==> src/rtl/ecc_ram_scrubber.sv <==
// Background scrubber for the soft-ECC RAM port B: reads each word, writes back
// corrected words and keeps saturating statistics plus the first fatal address.
module ecc_ram_scrubber #(
    parameter int  NUM_WORDS      = 512,
    parameter int  READ_LATENCY   = 4,
    parameter int  INTERVAL_WIDTH = 16,
    parameter int  CNT_WIDTH      = 16,
    localparam int ADDR_WIDTH     = (NUM_WORDS > 2) ? $clog2(NUM_WORDS - 1) : 1
) (
    input  logic                      clk,
    input  logic                      rst_n,
    input  logic                      enable,
    input  logic [INTERVAL_WIDTH-1:0] interval,
    input  logic                      clear_stats,
    output logic [ADDR_WIDTH-1:0]     ram_addr,
    output logic [31:0]               ram_data,
    output logic                      ram_wren,
    input  logic [31:0]               ram_q,
    input  logic [2:0]                ram_err,
    output logic                      busy,
    output logic                      pass_done,
    output logic [CNT_WIDTH-1:0]      corr_count,
    output logic [CNT_WIDTH-1:0]      fatal_count,
    output logic                      fatal_seen,
    output logic [ADDR_WIDTH-1:0]     fatal_addr
);

    // state | meaning
    // IDLE  | parked, pointer preserved
    // READ  | issue read address
    // WAIT  | RAM read latency
    // CHECK | sample decoded data and error status
    // WRITE | two-cycle write-back of corrected word
    // NEXT  | advance pointer, load idle interval
    // GAP   | idle between words; only exit point to IDLE
    localparam logic [2:0] S_IDLE  = 3'd0;
    localparam logic [2:0] S_READ  = 3'd1;
    localparam logic [2:0] S_WAIT  = 3'd2;
    localparam logic [2:0] S_CHECK = 3'd3;
    localparam logic [2:0] S_WRITE = 3'd4;
    localparam logic [2:0] S_NEXT  = 3'd5;
    localparam logic [2:0] S_GAP   = 3'd6;

    localparam logic [ADDR_WIDTH-1:0] LAST_ADDR = ADDR_WIDTH'(NUM_WORDS - 1);
    localparam logic [3:0]            LAT_LOAD  = 4'(READ_LATENCY - 1);
    localparam logic [CNT_WIDTH-1:0]  CNT_MAX   = '1;

    logic [2:0]                state_q, state_d;
    logic [ADDR_WIDTH-1:0]     ptr_q, ptr_d;
    logic [3:0]                lat_cnt_q, lat_cnt_d;
    logic [INTERVAL_WIDTH-1:0] gap_cnt_q, gap_cnt_d;
    logic                      wr_second_q, wr_second_d;
    logic [ADDR_WIDTH-1:0]     ram_addr_q, ram_addr_d;
    logic [31:0]               ram_data_q, ram_data_d;
    logic                      ram_wren_q, ram_wren_d;
    logic                      busy_q, busy_d;
    logic                      pass_done_q, pass_done_d;
    logic [CNT_WIDTH-1:0]      corr_count_q, corr_count_d;
    logic [CNT_WIDTH-1:0]      fatal_count_q, fatal_count_d;
    logic                      fatal_seen_q, fatal_seen_d;
    logic [ADDR_WIDTH-1:0]     fatal_addr_q, fatal_addr_d;

    always_comb begin
        state_d       = state_q;
        ptr_d         = ptr_q;
        lat_cnt_d     = lat_cnt_q;
        gap_cnt_d     = gap_cnt_q;
        wr_second_d   = wr_second_q;
        ram_addr_d    = ram_addr_q;
        ram_data_d    = ram_data_q;
        ram_wren_d    = ram_wren_q;
        pass_done_d   = 1'b0;
        corr_count_d  = corr_count_q;
        fatal_count_d = fatal_count_q;
        fatal_seen_d  = fatal_seen_q;
        fatal_addr_d  = fatal_addr_q;

        case (state_q)
            S_IDLE: begin
                if (enable) begin
                    state_d    = S_READ;
                    ram_addr_d = ptr_q;
                end
            end
            S_READ: begin
                lat_cnt_d = LAT_LOAD;
                state_d   = S_WAIT;
            end
            S_WAIT: begin
                if (lat_cnt_q == 4'd0) begin
                    state_d = S_CHECK;
                end else begin
                    lat_cnt_d = lat_cnt_q - 4'd1;
                end
            end
            S_CHECK: begin
                casez (ram_err)
                    3'b1??: begin
                        if (fatal_count_q != CNT_MAX) begin
                            fatal_count_d = fatal_count_q + CNT_WIDTH'(1);
                        end
                        if (!fatal_seen_q) begin
                            fatal_seen_d = 1'b1;
                            fatal_addr_d = ptr_q;
                        end
                        state_d = S_NEXT;
                    end
                    3'b01?: begin
                        ram_data_d  = ram_q;
                        ram_wren_d  = 1'b1;
                        wr_second_d = 1'b0;
                        state_d     = S_WRITE;
                    end
                    default: state_d = S_NEXT;
                endcase
            end
            S_WRITE: begin
                if (!wr_second_q) begin
                    wr_second_d = 1'b1;
                    if (corr_count_q != CNT_MAX) begin
                        corr_count_d = corr_count_q + CNT_WIDTH'(1);
                    end
                end else begin
                    ram_wren_d = 1'b0;
                    state_d    = S_NEXT;
                end
            end
            S_NEXT: begin
                if (ptr_q == LAST_ADDR) begin
                    ptr_d       = '0;
                    pass_done_d = 1'b1;
                end else begin
                    ptr_d = ptr_q + ADDR_WIDTH'(1);
                end
                gap_cnt_d = interval;
                state_d   = S_GAP;
            end
            S_GAP: begin
                if (gap_cnt_q == '0) begin
                    if (enable) begin
                        state_d    = S_READ;
                        ram_addr_d = ptr_q;
                    end else begin
                        state_d = S_IDLE;
                    end
                end else begin
                    gap_cnt_d = gap_cnt_q - INTERVAL_WIDTH'(1);
                end
            end
            default: state_d = S_IDLE;
        endcase

        // Clear overrides any increment or capture made this cycle.
        if (clear_stats) begin
            corr_count_d  = '0;
            fatal_count_d = '0;
            fatal_seen_d  = 1'b0;
            fatal_addr_d  = '0;
        end

        busy_d = (state_d != S_IDLE);
    end

    always_ff @(posedge clk or negedge rst_n) begin
        if (!rst_n) begin
            state_q       <= S_IDLE;
            ptr_q         <= '0;
            lat_cnt_q     <= '0;
            gap_cnt_q     <= '0;
            wr_second_q   <= 1'b0;
            ram_addr_q    <= '0;
            ram_data_q    <= '0;
            ram_wren_q    <= 1'b0;
            busy_q        <= 1'b0;
            pass_done_q   <= 1'b0;
            corr_count_q  <= '0;
            fatal_count_q <= '0;
            fatal_seen_q  <= 1'b0;
            fatal_addr_q  <= '0;
        end else begin
            state_q       <= state_d;
            ptr_q         <= ptr_d;
            lat_cnt_q     <= lat_cnt_d;
            gap_cnt_q     <= gap_cnt_d;
            wr_second_q   <= wr_second_d;
            ram_addr_q    <= ram_addr_d;
            ram_data_q    <= ram_data_d;
            ram_wren_q    <= ram_wren_d;
            busy_q        <= busy_d;
            pass_done_q   <= pass_done_d;
            corr_count_q  <= corr_count_d;
            fatal_count_q <= fatal_count_d;
            fatal_seen_q  <= fatal_seen_d;
            fatal_addr_q  <= fatal_addr_d;
        end
    end

    assign ram_addr    = ram_addr_q;
    assign ram_data    = ram_data_q;
    assign ram_wren    = ram_wren_q;
    assign busy        = busy_q;
    assign pass_done   = pass_done_q;
    assign corr_count  = corr_count_q;
    assign fatal_count = fatal_count_q;
    assign fatal_seen  = fatal_seen_q;
    assign fatal_addr  = fatal_addr_q;

endmodule
==> config.mk <==
export PLATFORM = asap7
export DESIGN_NAME = ecc_ram_scrubber
export DESIGN_NICKNAME = d
export VERILOG_FILES = /design/src/rtl/ecc_ram_scrubber.sv
export SDC_FILE = /design/constraint.sdc
export NUM_CORES = 1
export LEC_CHECK = 0
export ABC_AREA = 1
export BUFFER_PORTS_ARGS = -buffer_cell BUFx4_ASAP7_75t_R
export CAP_MARGIN = 20
export CORE_MARGIN = 1
export CORE_UTILIZATION = 45
export CORNER = TC
export DETAILED_ROUTE_END_ITERATION = 8
export MAX_ROUTING_LAYER = M5
export PLACE_DENSITY = 0.7
export SLEW_MARGIN = 20
export SYNTH_ARGS = -nofsm -noshare
export SYNTH_HDL_FRONTEND = slang
export SYNTH_SLANG_ARGS = --single-unit
==> constraint.sdc <==
# times in ps, capacitances in fF
create_clock -name clk -period 285 [get_ports clk]
set_clock_uncertainty 15 [all_clocks]
set_input_delay 0 -clock clk [delete_from_list [all_inputs] [get_ports clk]]
set_output_delay 0 -clock clk [all_outputs]
set_load 5 [all_outputs]
==> asap7_excerpts/config.mk <==
# Excerpt of asap7/config.mk
# A value set with ?= is a default, which the design's own settings replace.
export DONT_USE_CELLS          = *x1p*_ASAP7* *xp*_ASAP7*
export DONT_USE_CELLS          += SDF* ICG*
export IO_PLACER_H             ?= M4
export IO_PLACER_V             ?= M5
export PLACE_DENSITY ?= 0.60
export MIN_ROUTING_LAYER       ?= M2
export MIN_CLK_ROUTING_LAYER   ?= M4
export MAX_ROUTING_LAYER       ?= M7
==> asap7_excerpts/tech.lef <==
# Excerpt of asap7/lef/asap7_tech_1x_201209.lef
LAYER M1
  TYPE ROUTING ;
  DIRECTION VERTICAL ;
  PITCH 0.036 ;
  WIDTH 0.018 ;
END M1
LAYER M2
  TYPE ROUTING ;
  DIRECTION HORIZONTAL ;
  WIDTH 0.018 ;
  PITCH 0.045 0.036 ;
END M2
LAYER M3
  TYPE ROUTING ;
  DIRECTION VERTICAL ;
  PITCH 0.036 ;
  WIDTH 0.018 ;
END M3
LAYER M4
  TYPE ROUTING ;
  DIRECTION HORIZONTAL ;
  PITCH 0.048 ;
  WIDTH 0.024 ;
END M4
LAYER M5
  TYPE ROUTING ;
  DIRECTION VERTICAL ;
  PITCH 0.048 ;
  WIDTH 0.024 ;
END M5
LAYER M6
  TYPE ROUTING ;
  DIRECTION HORIZONTAL ;
  PITCH 0.064 ;
  WIDTH 0.032 ;
END M6
LAYER M7
  TYPE ROUTING ;
  DIRECTION VERTICAL ;
  PITCH 0.064 ;
  WIDTH 0.032 ;
  TYPE ROUTING ;
  DIRECTION VERTICAL ;
END M7
# Excerpt of asap7/lef/asap7sc7p5t_28_R_1x_220121a.lef
SITE asap7sc7p5t
  CLASS CORE ;
  SIZE 0.054 BY 0.270 ;
END asap7sc7p5t
==> asap7_excerpts/setRC.tcl <==
# Excerpt of asap7/setRC.tcl
# Resistance in kohm and capacitance in fF, per um of wire. Final timing uses extracted values instead.
set_layer_rc -layer M2 -resistance 4.62311E-02 -capacitance 1.84542E-01
set_layer_rc -layer M3 -resistance 3.63251E-02 -capacitance 1.53955E-01
set_layer_rc -layer M4 -resistance 2.03083E-02 -capacitance 1.89434E-01
set_layer_rc -layer M5 -resistance 1.93005E-02 -capacitance 1.71593E-01
set_layer_rc -layer M6 -resistance 1.18619E-02 -capacitance 1.76146E-01
set_layer_rc -layer M7 -resistance 1.25311E-02 -capacitance 1.47030E-01
set_wire_rc -signal -resistance 3.23151E-02 -capacitance 1.73323E-01
set_wire_rc -clock -resistance 5.13971E-02 -capacitance 1.44549E-01
==> asap7_excerpts/cells.lib <==
/* Excerpt of the cell library that the flow read, with its values unchanged. Cells: for some kinds
   of gate, the type with the most instances after synthesis of run 1. It also covers part of the
   worst setup path after layout of run 1. Delay tables are given for some arcs of that path.
   Further tables are examples, with their first few index points only. All files have the units and
   conditions of the first. Everything else is left out. */
/* asap7/lib/NLDM/asap7sc7p5t_AO_RVT_TT_nldm_211120.lib.gz */
library (asap7sc7p5t_AO_RVT_TT_nldm_211120) {
  delay_model : table_lookup;
  capacitive_load_unit (1,ff);
  leakage_power_unit : "1pW";
  time_unit : "1ps";
  voltage_unit : "1V";
  nom_temperature : 25;
  nom_voltage : 0.7;
  operating_conditions (PVT_0P7V_25C) {
    process : 1;
    temperature : 25;
    voltage : 0.7;
  }
  power_lut_template (power_template_7x7_x1) {
    variable_1 : input_transition_time;
    variable_2 : total_output_net_capacitance;
  }
  cell (AO21x1_ASAP7_75t_R) {
    area : 0.08748;
    leakage_power () {
      value : 121.333;
    }
    pin (Y) {
      direction : output;
      function : "(A1 * A2) + (B)";
      max_capacitance : 46.08;
      internal_power () {
        related_pin : "B";
        when : "(!A1 * !A2)";
        rise_power (power_template_7x7_x1) {
          index_1 ("5, 10, 20");
          index_2 ("0.72, 1.44");
          values ( \
            "0.101072, 0.105126", \
            "0.096912, 0.100737", \
            "0.092836, 0.0960597" \
          );
        }
      }
    }
    pin (A1) {
      direction : input;
      capacitance : 0.556025;
    }
    pin (A2) {
      direction : input;
      capacitance : 0.57002;
    }
    pin (B) {
      direction : input;
      capacitance : 0.570737;
    }
  }
}
/* asap7/lib/NLDM/asap7sc7p5t_INVBUF_RVT_TT_nldm_220122.lib.gz */
library (asap7sc7p5t_INVBUF_RVT_TT_nldm_211120) {
  cell (INVx1_ASAP7_75t_R) {
    area : 0.04374;
    leakage_power () {
      value : 51.1588;
    }
    pin (Y) {
      direction : output;
      function : "!A";
      max_capacitance : 46.08;
    }
    pin (A) {
      direction : input;
      capacitance : 0.619928;
    }
  }
}
/* asap7/lib/NLDM/asap7sc7p5t_SEQ_RVT_TT_nldm_220123.lib */
library (asap7sc7p5t_SEQ_RVT_TT_nldm_220123) {
  lu_table_template (delay_template_7x7) {
    variable_1 : input_net_transition;
    variable_2 : total_output_net_capacitance;
  }
  power_lut_template (passive_power_template_7x1) {
    variable_1 : input_transition_time;
  }
  cell (DFFASRHQNx1_ASAP7_75t_R) {
    area : 0.37908;
    leakage_power () {
      value : 288.555;
    }
    pin (QN) {
      direction : output;
      function : "IQN";
      max_capacitance : 46.08;
      timing () {
        related_pin : "CLK";
        timing_sense : non_unate;
        timing_type : rising_edge;
        cell_fall (delay_template_7x7) {
          index_1 ("5, 10, 20, 40, 80, 160, 320");
          index_2 ("0.72, 1.44, 2.88, 5.76, 11.52, 23.04, 46.08");
          values ( \
            "52.3163, 58.133, 67.2161, 80.6453, 102.26, 141.037, 216.121", \
            "54.0278, 59.8579, 68.9454, 82.3745, 103.994, 142.767, 217.848", \
            "57.3852, 63.2169, 72.3062, 85.7377, 107.359, 146.133, 221.215", \
            "63.0432, 68.8819, 77.9739, 91.4094, 113.046, 151.79, 226.828", \
            "71.2421, 77.1001, 86.1947, 99.6339, 121.274, 160.028, 235.072", \
            "82.509, 88.3227, 97.4044, 110.844, 132.466, 171.227, 246.26", \
            "97.6352, 103.419, 112.47, 125.896, 147.549, 186.348, 261.403" \
          );
        }
      }
    }
    pin (CLK) {
      direction : input;
      capacitance : 0.462899;
      internal_power () {
        when : "(!D * !RESETN * !SETN * !QN)";
        rise_power (passive_power_template_7x1) {
          index_1 ("5, 10");
          values ( \
            "0.267014, 0.264108" \
          );
        }
      }
    }
    pin (D) {
      direction : input;
      capacitance : 0.561679;
    }
    pin (RESETN) {
      direction : input;
      capacitance : 0.73979;
    }
    pin (SETN) {
      direction : input;
      capacitance : 1.07945;
    }
    ff (IQN,IQNN) {
      clear : "!SETN";
      clocked_on : "CLK";
      next_state : "!D";
      preset : "!RESETN";
    }
  }
}
/* asap7/lib/NLDM/asap7sc7p5t_SIMPLE_RVT_TT_nldm_211120.lib.gz */
library (asap7sc7p5t_SIMPLE_RVT_TT_nldm_211120) {
  lu_table_template (delay_template_7x7_x1) {
    variable_1 : input_net_transition;
    variable_2 : total_output_net_capacitance;
  }
  cell (AND3x4_ASAP7_75t_R) {
    area : 0.20412;
    pin (Y) {
      direction : output;
      function : "(A * B * C)";
      max_capacitance : 184.32;
      timing () {
        related_pin : "C";
        timing_sense : positive_unate;
        timing_type : combinational;
        cell_fall (delay_template_7x7_x1) {
          index_1 ("5, 10, 20, 40, 80, 160, 320");
          index_2 ("2.88, 5.76, 11.52, 23.04, 46.08, 92.16, 184.32");
          values ( \
            "27.4909, 31.0046, 36.7502, 46.8825, 66.051, 103.862, 179.192", \
            "29.1623, 32.6769, 38.4509, 48.5682, 67.7439, 105.558, 180.887", \
            "32.6941, 36.2217, 41.9898, 52.1291, 71.3135, 109.141, 184.468", \
            "40.268, 43.7682, 49.546, 59.6622, 78.8475, 116.656, 191.98", \
            "52.85, 56.5918, 62.5002, 72.6005, 91.7788, 129.599, 205.006", \
            "70.6134, 74.7353, 81.067, 91.5532, 110.905, 148.705, 224.03", \
            "95.9555, 100.698, 107.679, 118.817, 138.36, 176.095, 251.622" \
          );
        }
      }
    }
    pin (A) {
      direction : input;
      capacitance : 0.994911;
    }
    pin (B) {
      direction : input;
      capacitance : 0.952843;
    }
    pin (C) {
      direction : input;
      capacitance : 0.984791;
    }
  }
}
# == Cells and area after synthesis of run 1, for the excerpt's cell types ==
# synth_cell_usage
lib_cell,count,total_area_um2
INVx1,127,5.555
DFFASRHQNx1,119,45.111
AO21x1,78,6.823
AND3x4,1,0.204
types not in the excerpt (31),405,41.670
total,730,99.363

# == Cell delays on the worst setup path of the routed design of run 1 ==
# With extracted wires. A load is pins plus wire; the timer also models wire resistance, so a delay can differ from the table's value at that load.
# layout_launch
path_type,reg2reg
launch_clk_at_ps,83.8
# layout_arcs
lib_cell,pins,edges,wire_delay_in_ps,input_transition_ps,fanout,load_fF,cell_delay_ps,t_out_ps
DFFASRHQNx1,CLK->QN,rise->fall,0.0,14.7,4,3.42,72.9,156.7
BUFx3,A->Y,fall->fall,0.4,42.7,2,1.80,29.3,186.5
AND3x4,C->Y,fall->fall,0.2,10.1,5,4.08,30.5,217.2
AO21x1,B->Y,fall->fall,0.3,14.4,1,0.57,22.6,240.0
AND2x2,B->Y,fall->fall,0.0,8.8,1,2.10,21.6,261.6
NAND2x2,B->Y,fall->rise,0.2,12.4,4,6.01,19.7,281.5
BUFx6f,A->Y,rise->rise,1.3,39.3,5,8.19,27.7,310.6
NOR2x1,B->Y,rise->fall,2.5,19.9,1,0.68,11.5,324.5
AO21x1,B->Y,fall->fall,0.1,19.8,1,0.70,24.5,349.0
# layout_capture
t_arrival_ps,349.1
required_ps,346.1
slack_ps,-2.9

==> results by group, run 1 <==
Route
  • Routed WL: around 2500 um
  • Wl on M2: between 800 and 900 um
  • DRT antenna net count: 0
  • Vias: between 8k and 9k
  • Vias per cell: 6.06
  • Initial DRC Count: roughly 140
  • M3 routed WL: roughly 1300 um
  • DRT Pass-1 Iters: 4
  • WL/cell: 1.74 um
  • DRC: 0
  • WL M4: approximately 240 um

GRT
  • Largest net degree at the start of global routing: 54
  • GRT Resource Usage Total: 0.139
  • First-pass GRT wire length: about 3900 um
  • GRT overflow: 0
  • Vias in the first global route: between 8k and 9k

Worst setup path
  • Most common cell on crit path: AO21x1
  • R2R depth: 8
  • Kind of critical path: flop to flop
  • Slowest cell delay on critical path: about 73 ps
  • Slowest CP cell: DFFASRHQNx1
  • Worst EP arrival: ~350 ps
  • WP data required: ~350 ps
  • CP Launch Type: flop
  • Worst Path Max Fanout: 5
  • CP Capture Type: flop
  • CP Cell Sequence: BUFx3 > AND3x4 > AO21x1 > AND2x2 > NAND2x2 > BUFx6f > NOR2x1 > AO21x1

Yosys
  • Count leader, synth: INVx1
  • Cells after synthesis: 730
  • Post-Syn Area per Cell: 0.136 um^2
  • Post-synthesis sequential area ratio: 0.454
  • YS warnings: 1
  • Synthesized area: 99.4 um^2
  • Fraction of registers with async set/reset: 1.00
  • Top cells by area, synth: DFFASRHQNx1 45%, AO21x1 6.9%, NOR2x1 6.4%
  • Distinct cell type count after synthesis: 35
  • Largest area contributor in the netlist: DFFASRHQNx1
  • Commonest cells in the synthesized netlist: 127 x INVx1, 119 x DFFASRHQNx1, 78 x AO21x1
  • Top-area cell type share of the netlist area: 0.454
  • Flip-flop and latch count after synthesis: 119
  • Post-synth top flop: DFFASRHQNx1

Timing
  • Post-route setup slack: -2.94 ps
  • Slew @ Worst Pin: roughly 83 ps
  • Max-slew violations: 0
  • Total Neg Setup Slack: -22.0 ps
  • Hold Slack: about 1.8 ps
  • Period utilization: 1.01
  • Rel. slew slack: 0.740
  • Fmax achieved: 3.47 GHz
  • Setup violations, final: 14
  • Final Critical Period: about 290 ps
  • Fin. Hold Viols: 0
  • Unrepaired setup endpoints after global routing: true

Power
  • Pwr per Cell Area: 15400 mW/mm^2
  • Max IR drop VDD: ~5300 uV
  • Overall power: 2.39 mW
  • LEAKAGE: approximately 140 nW

Final layout
  • Fillers: between 1k and 1.5k
  • Fin area: between 150 and 200 um^2
  • Final Util: 0.721
  • Antenna Cells: 0
  • Sequential cell area: around 45 um^2
  • Fraction of layout instances using a drive strength above 1: 0.470
  • Layout area overhead: 56.4%
  • Area of the multi-input gates: between 40 and 50 um^2
  • Nets@finish: ~1.4k

Floorplan
  • Chip Width: ~17 um
  • Std cell rows: 54
  • Starting density of the core: 0.461
  • Core ar.: roughly 220 um^2
  • Die Area: around 280 um^2
  • Die height: 16.9 um
  • Ports: around 140

Outcome
  • Failing checks: setup timing
  • Outcome: finished, violations left

Placed design
  • Area after DPL: between 100 and 150 um^2
  • HPWL Detailed: approximately 1600 um
  • Buffers on Ports: approximately 140
  • Placer Congestion: 0.609

Clock network
  • CTS tree: built
  • Clock transition at the registers of the reported paths: ~16 ps
  • Clock latency on the worst-skew pair: between 80 and 90 ps
  • Clock sinks: 119
  • H-tree depth: 4
  • Root buffer cell: BUFx4
  • Total CTS buffers: 17
  • Clk buf depth: 2

Worst hold path
  • Hold Crit Depth: 7
  • Worst Hold Class: input pin to flop

Job
  • Number of max-cap violations: 0
[cell type report]
type                            instances  area share
Tap cell                              108      0.0203
Timing Repair Buffer                  469       0.269
Inverter                              132      0.0385
Sequential cell                       119       0.290
Clock inverter                         11     0.00929
Clock buffer                           21      0.0267
Multi-Input combinational cell        456       0.312
Tie cell                              119      0.0335
[path summary, 6_finish.rpt]
check / startpoint / to / slack [ps]
worst min-delay path: interval[4] / gap_cnt_q[4] / 2
max in group asynchronous: rst_n / gap_cnt_q[11] / 140
min in group asynchronous: rst_n / ram_addr[3] / 3
worst max register to register: state_q[0] / ram_addr[8] / -3
worst min register to register: corr_count[15] / corr_count[15] / 43
worst max-delay path: state_q[0] / ram_addr[8] / -3
[routing by layer]
| metal | part of all wire | vias up | track usage |
|---|---|---|---|
| M5 | 0.041 | 0 | 0.0278 |
| M7 | 0 | - | - |
| M3 | 0.52 | 508 | 0.231 |
| M6 | 0 | 0 | - |
| M2 | 0.34 | 4697 | 0.226 |
| M4 | 0.097 | 115 | 0.0348 |
| M1 | - | 3370 | - |
[what timing repair did]
item | CTS | global route
setup buffers | 7 | 10
resized for setup | 14 | 29
pin swaps | 16 | 11
hold buffers | 205 | 2
cloned | 4 | 5
endpoints found under the hold margin | 199 | 12
setup endpoints to repair | 78 | 86
[placed cells by master, fill, tap and decap left out, drive strengths merged, types with 5 or more instances in the layout]
cell type | synthesis | layout
XOR2 | 14 | 14
OA21 | 20 | 20
OR3 | 6 | 6
NAND2 | 81 | 81
AND3 | 52 | 52
OAI21 | 26 | 26
BUF | 25 | 490
AOI21 | 24 | 24
NAND3 | 12 | 12
DFFASRHQN | 119 | 119
INV | 132 | 141
NOR2 | 78 | 80
AO21 | 78 | 79
NOR3 | 7 | 7
AND2 | 23 | 23
TIEHI | 1 | 119
AND4 | 7 | 7
AO22 | 10 | 10
OR2 | 5 | 5
[flip-flops by register name (all words and copies together), names as in the netlist, 3 cells and up]
signal       flops
fatal_addr       9
corr_count      16
gap_cnt_q       16
ptr_q            9
lat_cnt_q        4
ram_addr         9
ram_data        32
state_q          3
fatal_count     16
[kinds of logic after synthesis]
kind of cell,Yosys count,synth area share
AO/OA/AOI/OAI,164,0.171
XOR/XNOR,14,0.0226
buffers and inverters,157,0.0791
flip-flops,119,0.454
other,1,0.000440
AND/OR/NAND/NOR,275,0.273
[through the flow]
| stage | cells | setup WS [ps] |
|---|---|---|
| floorplan | 848 | -32.9 |
| global placement | 1168 | -17.2 |
| detailed placement | 1168 | -20.3 |
| CTS | 1416 | -4.60 |
| global route | 1435 | -12.4 |
| finish | 1435 | -2.94 |
[power by group]
part	internal, mW	switching (mW)	leakage [nW]
clock network	0.321	0.235	7.42
registers	0.564	0.0691	18.5
logic	0.552	0.648	110
total	1.44	0.952	136
[critical path: cells and delay by family (launching register included)]
family | cells | cell delay [ps]
buf+inv | 2 | 57
simple gates | 4 | 83
compound gates | 2 | 47
flops | 1 | 73
No activity file was read; power rests on OpenSTA's default activity.
==> inputs of run 2 (changes only) <==
- SETUP_SLACK_MARGIN: unset -> 15.0
==> run 2 against run 1 <==
  * The run now ends clean
  * Sequential power rose by 0.6%
  * Worst hold slack lost 0.14 ps
  * Setup slack better by 3.4 ps
  * Via count up 2.3%
  * Core utilization up 1.5 points
  * First-iteration DRC count did not move
  * Highest routed layer unchanged
  * Largest cell class unchanged
  * Sequential share of layout area is 0.60 points lower
  * Clock power down 3%
  * Flip-flop and latch count unchanged
  * Non-clock buffer count rose by 14
==> results by group, run 2 (synthesized netlist as in run 1, its figures left out) <==
Outcome
  • Outcome: finished, final reports clean

Final layout
  • Sequential cell area: 45.1 um^2 (unchanged)
  • Area of the multi-input gates: 49.9 um^2 (+2.9%)
  • Nets@finish: 1384 (+1.1%)
  • Fillers: 1038 (-2.5%)
  • Commonest non-fill, non-tap cell in the layout: BUFx2
  • Fin area: 159 um^2 (+2.1%)
  • Fraction of layout instances using a drive strength above 1: 0.493 (+0.0223)
  • Commonest cells after routing, fill and taps aside: 206 x BUFx2, 139 x BUFx4, 119 x DFFASRHQNx1, 119 x TIEHIx1, 115 x INVx1
  • Max reg flops: 32 (unchanged)
  • Layout area overhead: 59.7%
  • Antenna Cells: 0 (unchanged)

Job
  • Number of max-cap violations: 0 (unchanged)

Route
  • Routed WL: 2580 um (+3.1%)
  • WL M4: 244 um (+1.2%)
  • Top Metal Used: M5
  • DRT Pass-1 Iters: 4 (unchanged)
  • DRC: 0 (unchanged)
  • Vias: 8889 (+2.3%)
  • M3 routed WL: 1360 um (+4.9%)
  • Initial DRC Count: 136 (unchanged)
  • DRT antenna net count: 0 (unchanged)
  • Vias per cell: 6.13 (+1.2%)
  • WL/cell: 1.78 um (+2.1%)
  • Wl on M2: 855 um (+0.35%)

Placed design
  • Buffers on Ports: 139 (unchanged)
  • Area after DPL: 130 um^2 (+0.19%)
  • HPWL Detailed: 1620 um (+4.1%)
  • Placer Congestion: 0.582 (-4.4%)

Timing
  • Fmax achieved: 3.51 GHz (+1.2%)
  • Rel. slew slack: 0.350 (-0.390)
  • Total Neg Setup Slack: 0 ps (+22.0 ps)
  • Unrepaired setup endpoints after global routing: true
  • Final Critical Period: 285 ps (-3.36 ps)
  • Fin. Hold Viols: 0 (unchanged)
  • Slew @ Worst Pin: 208 ps (+125 ps)
  • Max-slew violations: 0 (unchanged)
  • Setup violations, final: 0 (-14)
  • Hold Slack: 1.67 ps (-0.137 ps)
  • Period utilization: 0.998 (-0.0118)

Worst setup path
  • Delay-heaviest family, CP: simple AND/OR/NAND/NOR gates
  • Most common cell on crit path: NAND2x2
  • Slowest cell delay on critical path: 73 ps (about the same)
  • CP Launch Type: flop
  • Worst Path Max Fanout: 4 (-1)
  • Slowest CP cell: DFFASRHQNx1
  • Reg-to-reg setup timing slack: 0.4 ps (+3 ps)
  • WP data required: 333 ps (-13 ps)
  • CP Capture Type: flop
  • Buf/Inv on CP: 2 (unchanged)
  • Worst EP arrival: 333 ps (-16 ps)
  • Kind of critical path: flop to flop
  • CP Cell Sequence: INVx1 > AND3x4 > AO21x1 > AND2x2 > NAND2x2 > BUFx6f > NAND2x2 > NOR2x1 > NAND2x1

GRT
  • First-pass GRT wire length: 4050 um (+2.9%)
  • Vias in the first global route: 8561 (+2.5%)
  • GRT overflow: 0 (unchanged)
  • GRT Resource Usage Total: 0.143 (+0.00371)
  • Largest net degree at the start of global routing: 46 (-15%)

Clock network
  • Clk buf depth: 2 (unchanged)
  • Total CTS buffers: 17 (unchanged)
  • CTS tree: built
  • Root buffer cell: BUFx4
  • Clock sinks: 119 (unchanged)
  • H-tree depth: 4 (unchanged)
  • Clock latency on the worst-skew pair: 87 ps (about the same)
  • Clock transition at the registers of the reported paths: 16 ps (about the same)

Floorplan
  • Core ar.: 216 um^2 (unchanged)
  • Die Area: 284 um^2 (unchanged)
  • Ports: 141 (unchanged)
  • Std cell rows: 54 (unchanged)
  • Die height: 16.9 um (unchanged)
  • Chip Width: 16.9 um (unchanged)
  • Starting density of the core: 0.461 (unchanged)

Power
  • Overall power: 2.44 mW (+2.0%)
  • LEAKAGE: 144 nW (+5.5%)
  • Pwr per Cell Area: 15400 mW/mm^2 (-0.12%)
  • Max IR drop VDD: 5940 uV (+12%)

Worst hold path
  • Worst Hold Class: input pin to flop
run 2: final cells by class:
cell class                 count  area share
clock inverter                12     0.00827
multi-input combinational    457       0.315
tie                          119      0.0328
tap                          108      0.0198
clock buffer                  20      0.0249
inverter                     132      0.0388
timing repair buffer         483       0.277
sequential                   119       0.284
run 2: worst register-to-register path: cells and delay by family (launching register included):
kind            cells  stage delay, ps
compound gates      1              19
flops               1              73
buf+inv             2              46
simple gates        6             111
run 2: metrics by stage:
step           instances  worst slack, ps   util
2_1_floorplan        848            -32.9      -
3_3_place_gp        1170            0.334  0.605
3_5_place_dp        1170            -2.53  0.605
4_1_cts             1433             4.68  0.717
5_1_grt             1450            -7.33  0.736
6_report            1450            0.428  0.736
run 2: per-layer routing:
layer / vias up / track usage
M2: 4808 / 0.226
M5: 0 / 0.0340
M7: - / -
M1: 3401 / -
M3: 565 / 0.242
M6: 0 / -
M4: 115 / 0.0306
run 2: report_power, final:
group	leakage, nW	switching (mW)	internal (mW)
clock	7.20	0.232	0.308
combinational	118	0.671	0.589
sequential	18.5	0.0724	0.564
total	144	0.975	1.46
run 2: final timing paths:
kind | startpoint | endpoint | cells past startpoint
worst max-delay path | state_q[1] | busy | 9
worst min-delay path | interval[9] | gap_cnt_q[9] | 7
worst max register to register | state_q[1] | busy | 9
worst min register to register | corr_count[15] | corr_count[15] | 1
max in group asynchronous | rst_n | state_q[2] | 6
min in group asynchronous | rst_n | ptr_q[0] | 7
run 2: repair_timing:
action	4_1_cts	5_1_grt
hold buffers	205	1
gates resized for setup	33	54
hold endpoints to repair	207	1
endpoints found under the setup margin	67	108
pin swaps	40	63
setup buffers	20	12
cloned	6	5
==> inputs of run 3 (changes only) <==
- CORE_UTILIZATION: 45 -> 40
- PLACE_DENSITY: 0.7 -> unset
==> run 3 against run 2 <==
  * Sequential share of layout area grew 0.24 points
  * Sequential power shrank 0.9%
  * Worst hold slack gained 1.4 ps
  * Wire length shrank 4.3%
  * Critical path depth shrank 1
  * Via count shrank 3.8%
  * Total power shrank 0.49%
==> results by group, run 3 (synthesized netlist as in run 1, its figures left out) <==
Worst hold path
  • Endpoint, Worst Hold: gap_cnt_q[9]
  • Hold Startpoint: interval[9]
  • Worst Hold Class: input pin to flop
  • Hold Crit Depth: 7 (unchanged)

Floorplan
  • Die Area: 315 um^2 (+11%)
  • Chip Width: 17.8 um (+5.3%)
  • Std cell rows: 58 (+7.4%)
  • Die height: 17.8 um (+5.3%)
  • Ports: 141 (unchanged)
  • Core ar.: 246 um^2 (+14%)
  • Starting density of the core: 0.404 (-0.0568)

Final layout
  • Fillers: 1316 (+27%)
  • Layout area overhead: 58.4%
  • Nets@finish: 1377 (-0.51%)
  • Antenna Cells: 0 (unchanged)
  • Fin area: 157 um^2 (-0.83%)
  • Max reg flops: 32 (unchanged)
  • Commonest cells after routing, fill and taps aside: 205 x BUFx2, 140 x BUFx4, 119 x DFFASRHQNx1, 119 x TIEHIx1, 114 x INVx1
  • Commonest non-fill, non-tap cell in the layout: BUFx2
  • Final Util: 0.640 (-0.0961)
  • Fraction of layout instances using a drive strength above 1: 0.483 (-0.00940)

Power
  • LEAKAGE: 140 nW (-2.4%)
  • Pwr per Cell Area: 15400 mW/mm^2 (+0.34%)
  • Sw Share: 0.388 (-0.0123)
  • NetSw: 0.940 mW (-3.6%)
  • Max IR drop VDD: 5820 uV (-2.1%)
  • Overall power: 2.42 mW (-0.49%)
  • Flop pwr share: 0.260 (about the same)
  • Cell Int Power: 1.48 mW (+1.6%)
  • Clock power frac: 0.230 (+0.009)
  • Comb pwr share: 0.510 (-0.007)

Clock network
  • Clock sinks: 119 (unchanged)
  • Clock transition at the registers of the reported paths: 14 ps (about the same)
  • Root buffer cell: BUFx4
  • Clk buf depth: 2 (unchanged)
  • Clock latency on the worst-skew pair: 83 ps (-3 ps)
  • CTS tree: built
  • Total CTS buffers: 17 (unchanged)
  • H-tree depth: 4 (unchanged)

Timing
  • Unrepaired setup endpoints after global routing: true
  • Post-route setup slack: 2.20 ps (+1.78 ps)
  • Slew @ Worst Pin: 77.1 ps (-131 ps)
  • Rel. slew slack: 0.759 (+0.409)
  • Fmax achieved: 3.54 GHz (+0.63%)
  • Setup violations, final: 0 (unchanged)
  • Period utilization: 0.992 (-0.00623)
  • Final Critical Period: 283 ps (-1.78 ps)
  • Hold Slack: 3.03 ps (+1.36 ps)
  • Max-slew violations: 0 (unchanged)
  • Fin. Hold Viols: 0 (unchanged)

Worst setup path
  • CP Cell Sequence: INVx1 > AND3x4 > OAI21x1 > NAND2x2 > BUFx6f > BUFx6f > NAND2x2 > NAND2x1
  • Kind of critical path: flop to flop
  • WP data required: 333 ps (about the same)
  • Reg-to-Reg End: gap_cnt_q[12]
  • Worst Path Max Fanout: 8 (+4)
  • Worst EP arrival: 331 ps (-2 ps)
  • R2R depth: 8 (-1)
  • Slowest CP cell: DFFASRHQNx1
  • Slowest cell delay on critical path: 74 ps (about the same)
  • CP Launch Type: flop
  • CP Capture Type: flop
  • Reg-to-reg setup timing slack: 2 ps (+2 ps)
  • Reg2reg start: state_q[1]

Placed design
  • DP Worst Slack: -8.74 ps (-6.21 ps)
  • Buffers on Ports: 139 (unchanged)
  • Placer Congestion: 0.600 (+3.1%)
  • HPWL Detailed: 1660 um (+2.8%)
  • Area after DPL: 131 um^2 (+0.51%)

GRT
  • First-pass GRT wire length: 3940 um (-2.8%)
  • Largest net degree at the start of global routing: 50 (+8.7%)
  • GRT overflow: 0 (unchanged)
  • M2 Use GR: 0.202 (-0.0240)
  • GRT M3 Usage: 0.210 (-0.0322)
  • M4 Use GR: 0.0180 (-0.0126)
  • GR peak layer: M3
  • Vias in the first global route: 8259 (-3.5%)
  • GRT Resource Usage Total: 0.124 (-0.0186)

Job
  • Number of max-cap violations: 0 (unchanged)

Route
  • Vias per cell: 5.89 (-3.8%)
  • Vias: 8553 (-3.8%)
  • DRC: 0 (unchanged)
  • Initial DRC Count: 106 (-22%)
  • DRT antenna net count: 0 (unchanged)
  • DRT Pass-1 Iters: 2 (-2)
  • Routed WL: 2460 um (-4.3%)
  • WL/cell: 1.70 um (-4.4%)

Outcome
  • Outcome: finished, final reports clean
==> run 3: area by class of cell <==
class,instances,area [um^2],area share
Tie cell,119,5.21,0.0331
Inverter,132,6.18,0.0393
Clock inverter,8,0.700,0.00445
Tap cell,116,3.38,0.0215
Timing Repair Buffer,477,43.0,0.273
Sequential cell,119,45.1,0.287
Clock buffer,24,4.53,0.0288
Multi-Input combinational cell,456,49.3,0.313
==> run 3: metal layers <==
metal	share of wire	routed length, um	up-vias
M7	0	0	-
M6	0	0	0
M5	0.046	114	0
M4	0.057	141	115
M3	0.52	1290	407
M2	0.37	914	4646
M1	-	-	3385
==> run 3: repair_timing <==
item / 4_1_cts / 5_1_grt
setup endpoints to repair: 78 / 106
cloned: 3 / 2
setup buffers: 17 / 10
gates resized for setup: 31 / 29
endpoints found under the hold margin: 219 / 25
hold buffers: 199 / 4
pin swaps: 31 / 25
==> run 3: how the worst max path moves through the flow <==
stage / slack, ps / cells past startpoint / to / startpoint
final: 2 / 8 / gap_cnt_q[12] / state_q[1]
after global routing: -4 / 8 / ram_addr[2] / state_q[1]
after CTS: 3 / 9 / fatal_count[10] / fatal_count[0]
after detailed placement: -9 / 7 / ptr_q[6] / state_q[1]
after global placement: -3 / 7 / ptr_q[6] / state_q[1]
after floorplan: -33 / 9 / fatal_count[3] / fatal_count[0]
==> run 3: critical path: cells and delay by family, from the launching register on <==
family          cells  cell delay (ps)
simple gates        4               74
flops               1               74
buf+inv             3               72
compound gates      1               25
==> run 3: power by group through the flow <==
| stage | combinational [mW] | clock [mW] | sequential (mW) |
|---|---|---|---|
| finish | 1.24 | 0.557 | 0.631 |
| global placement | 1.09 | 0 | 0.638 |
| floorplan | 0.737 | 0 | 0.654 |
| detailed placement | 1.09 | 0 | 0.640 |
| CTS | 1.19 | 0.562 | 0.630 |
| global route | 1.29 | 0.580 | 0.638 |
==> run 3: through the flow <==
step	std cells	TNS, ps
floorplan	848	-580
global placement	1183	-8.97
detailed placement	1183	-46.5
CTS	1434	0
global route	1451	-51.7
finish	1451	0
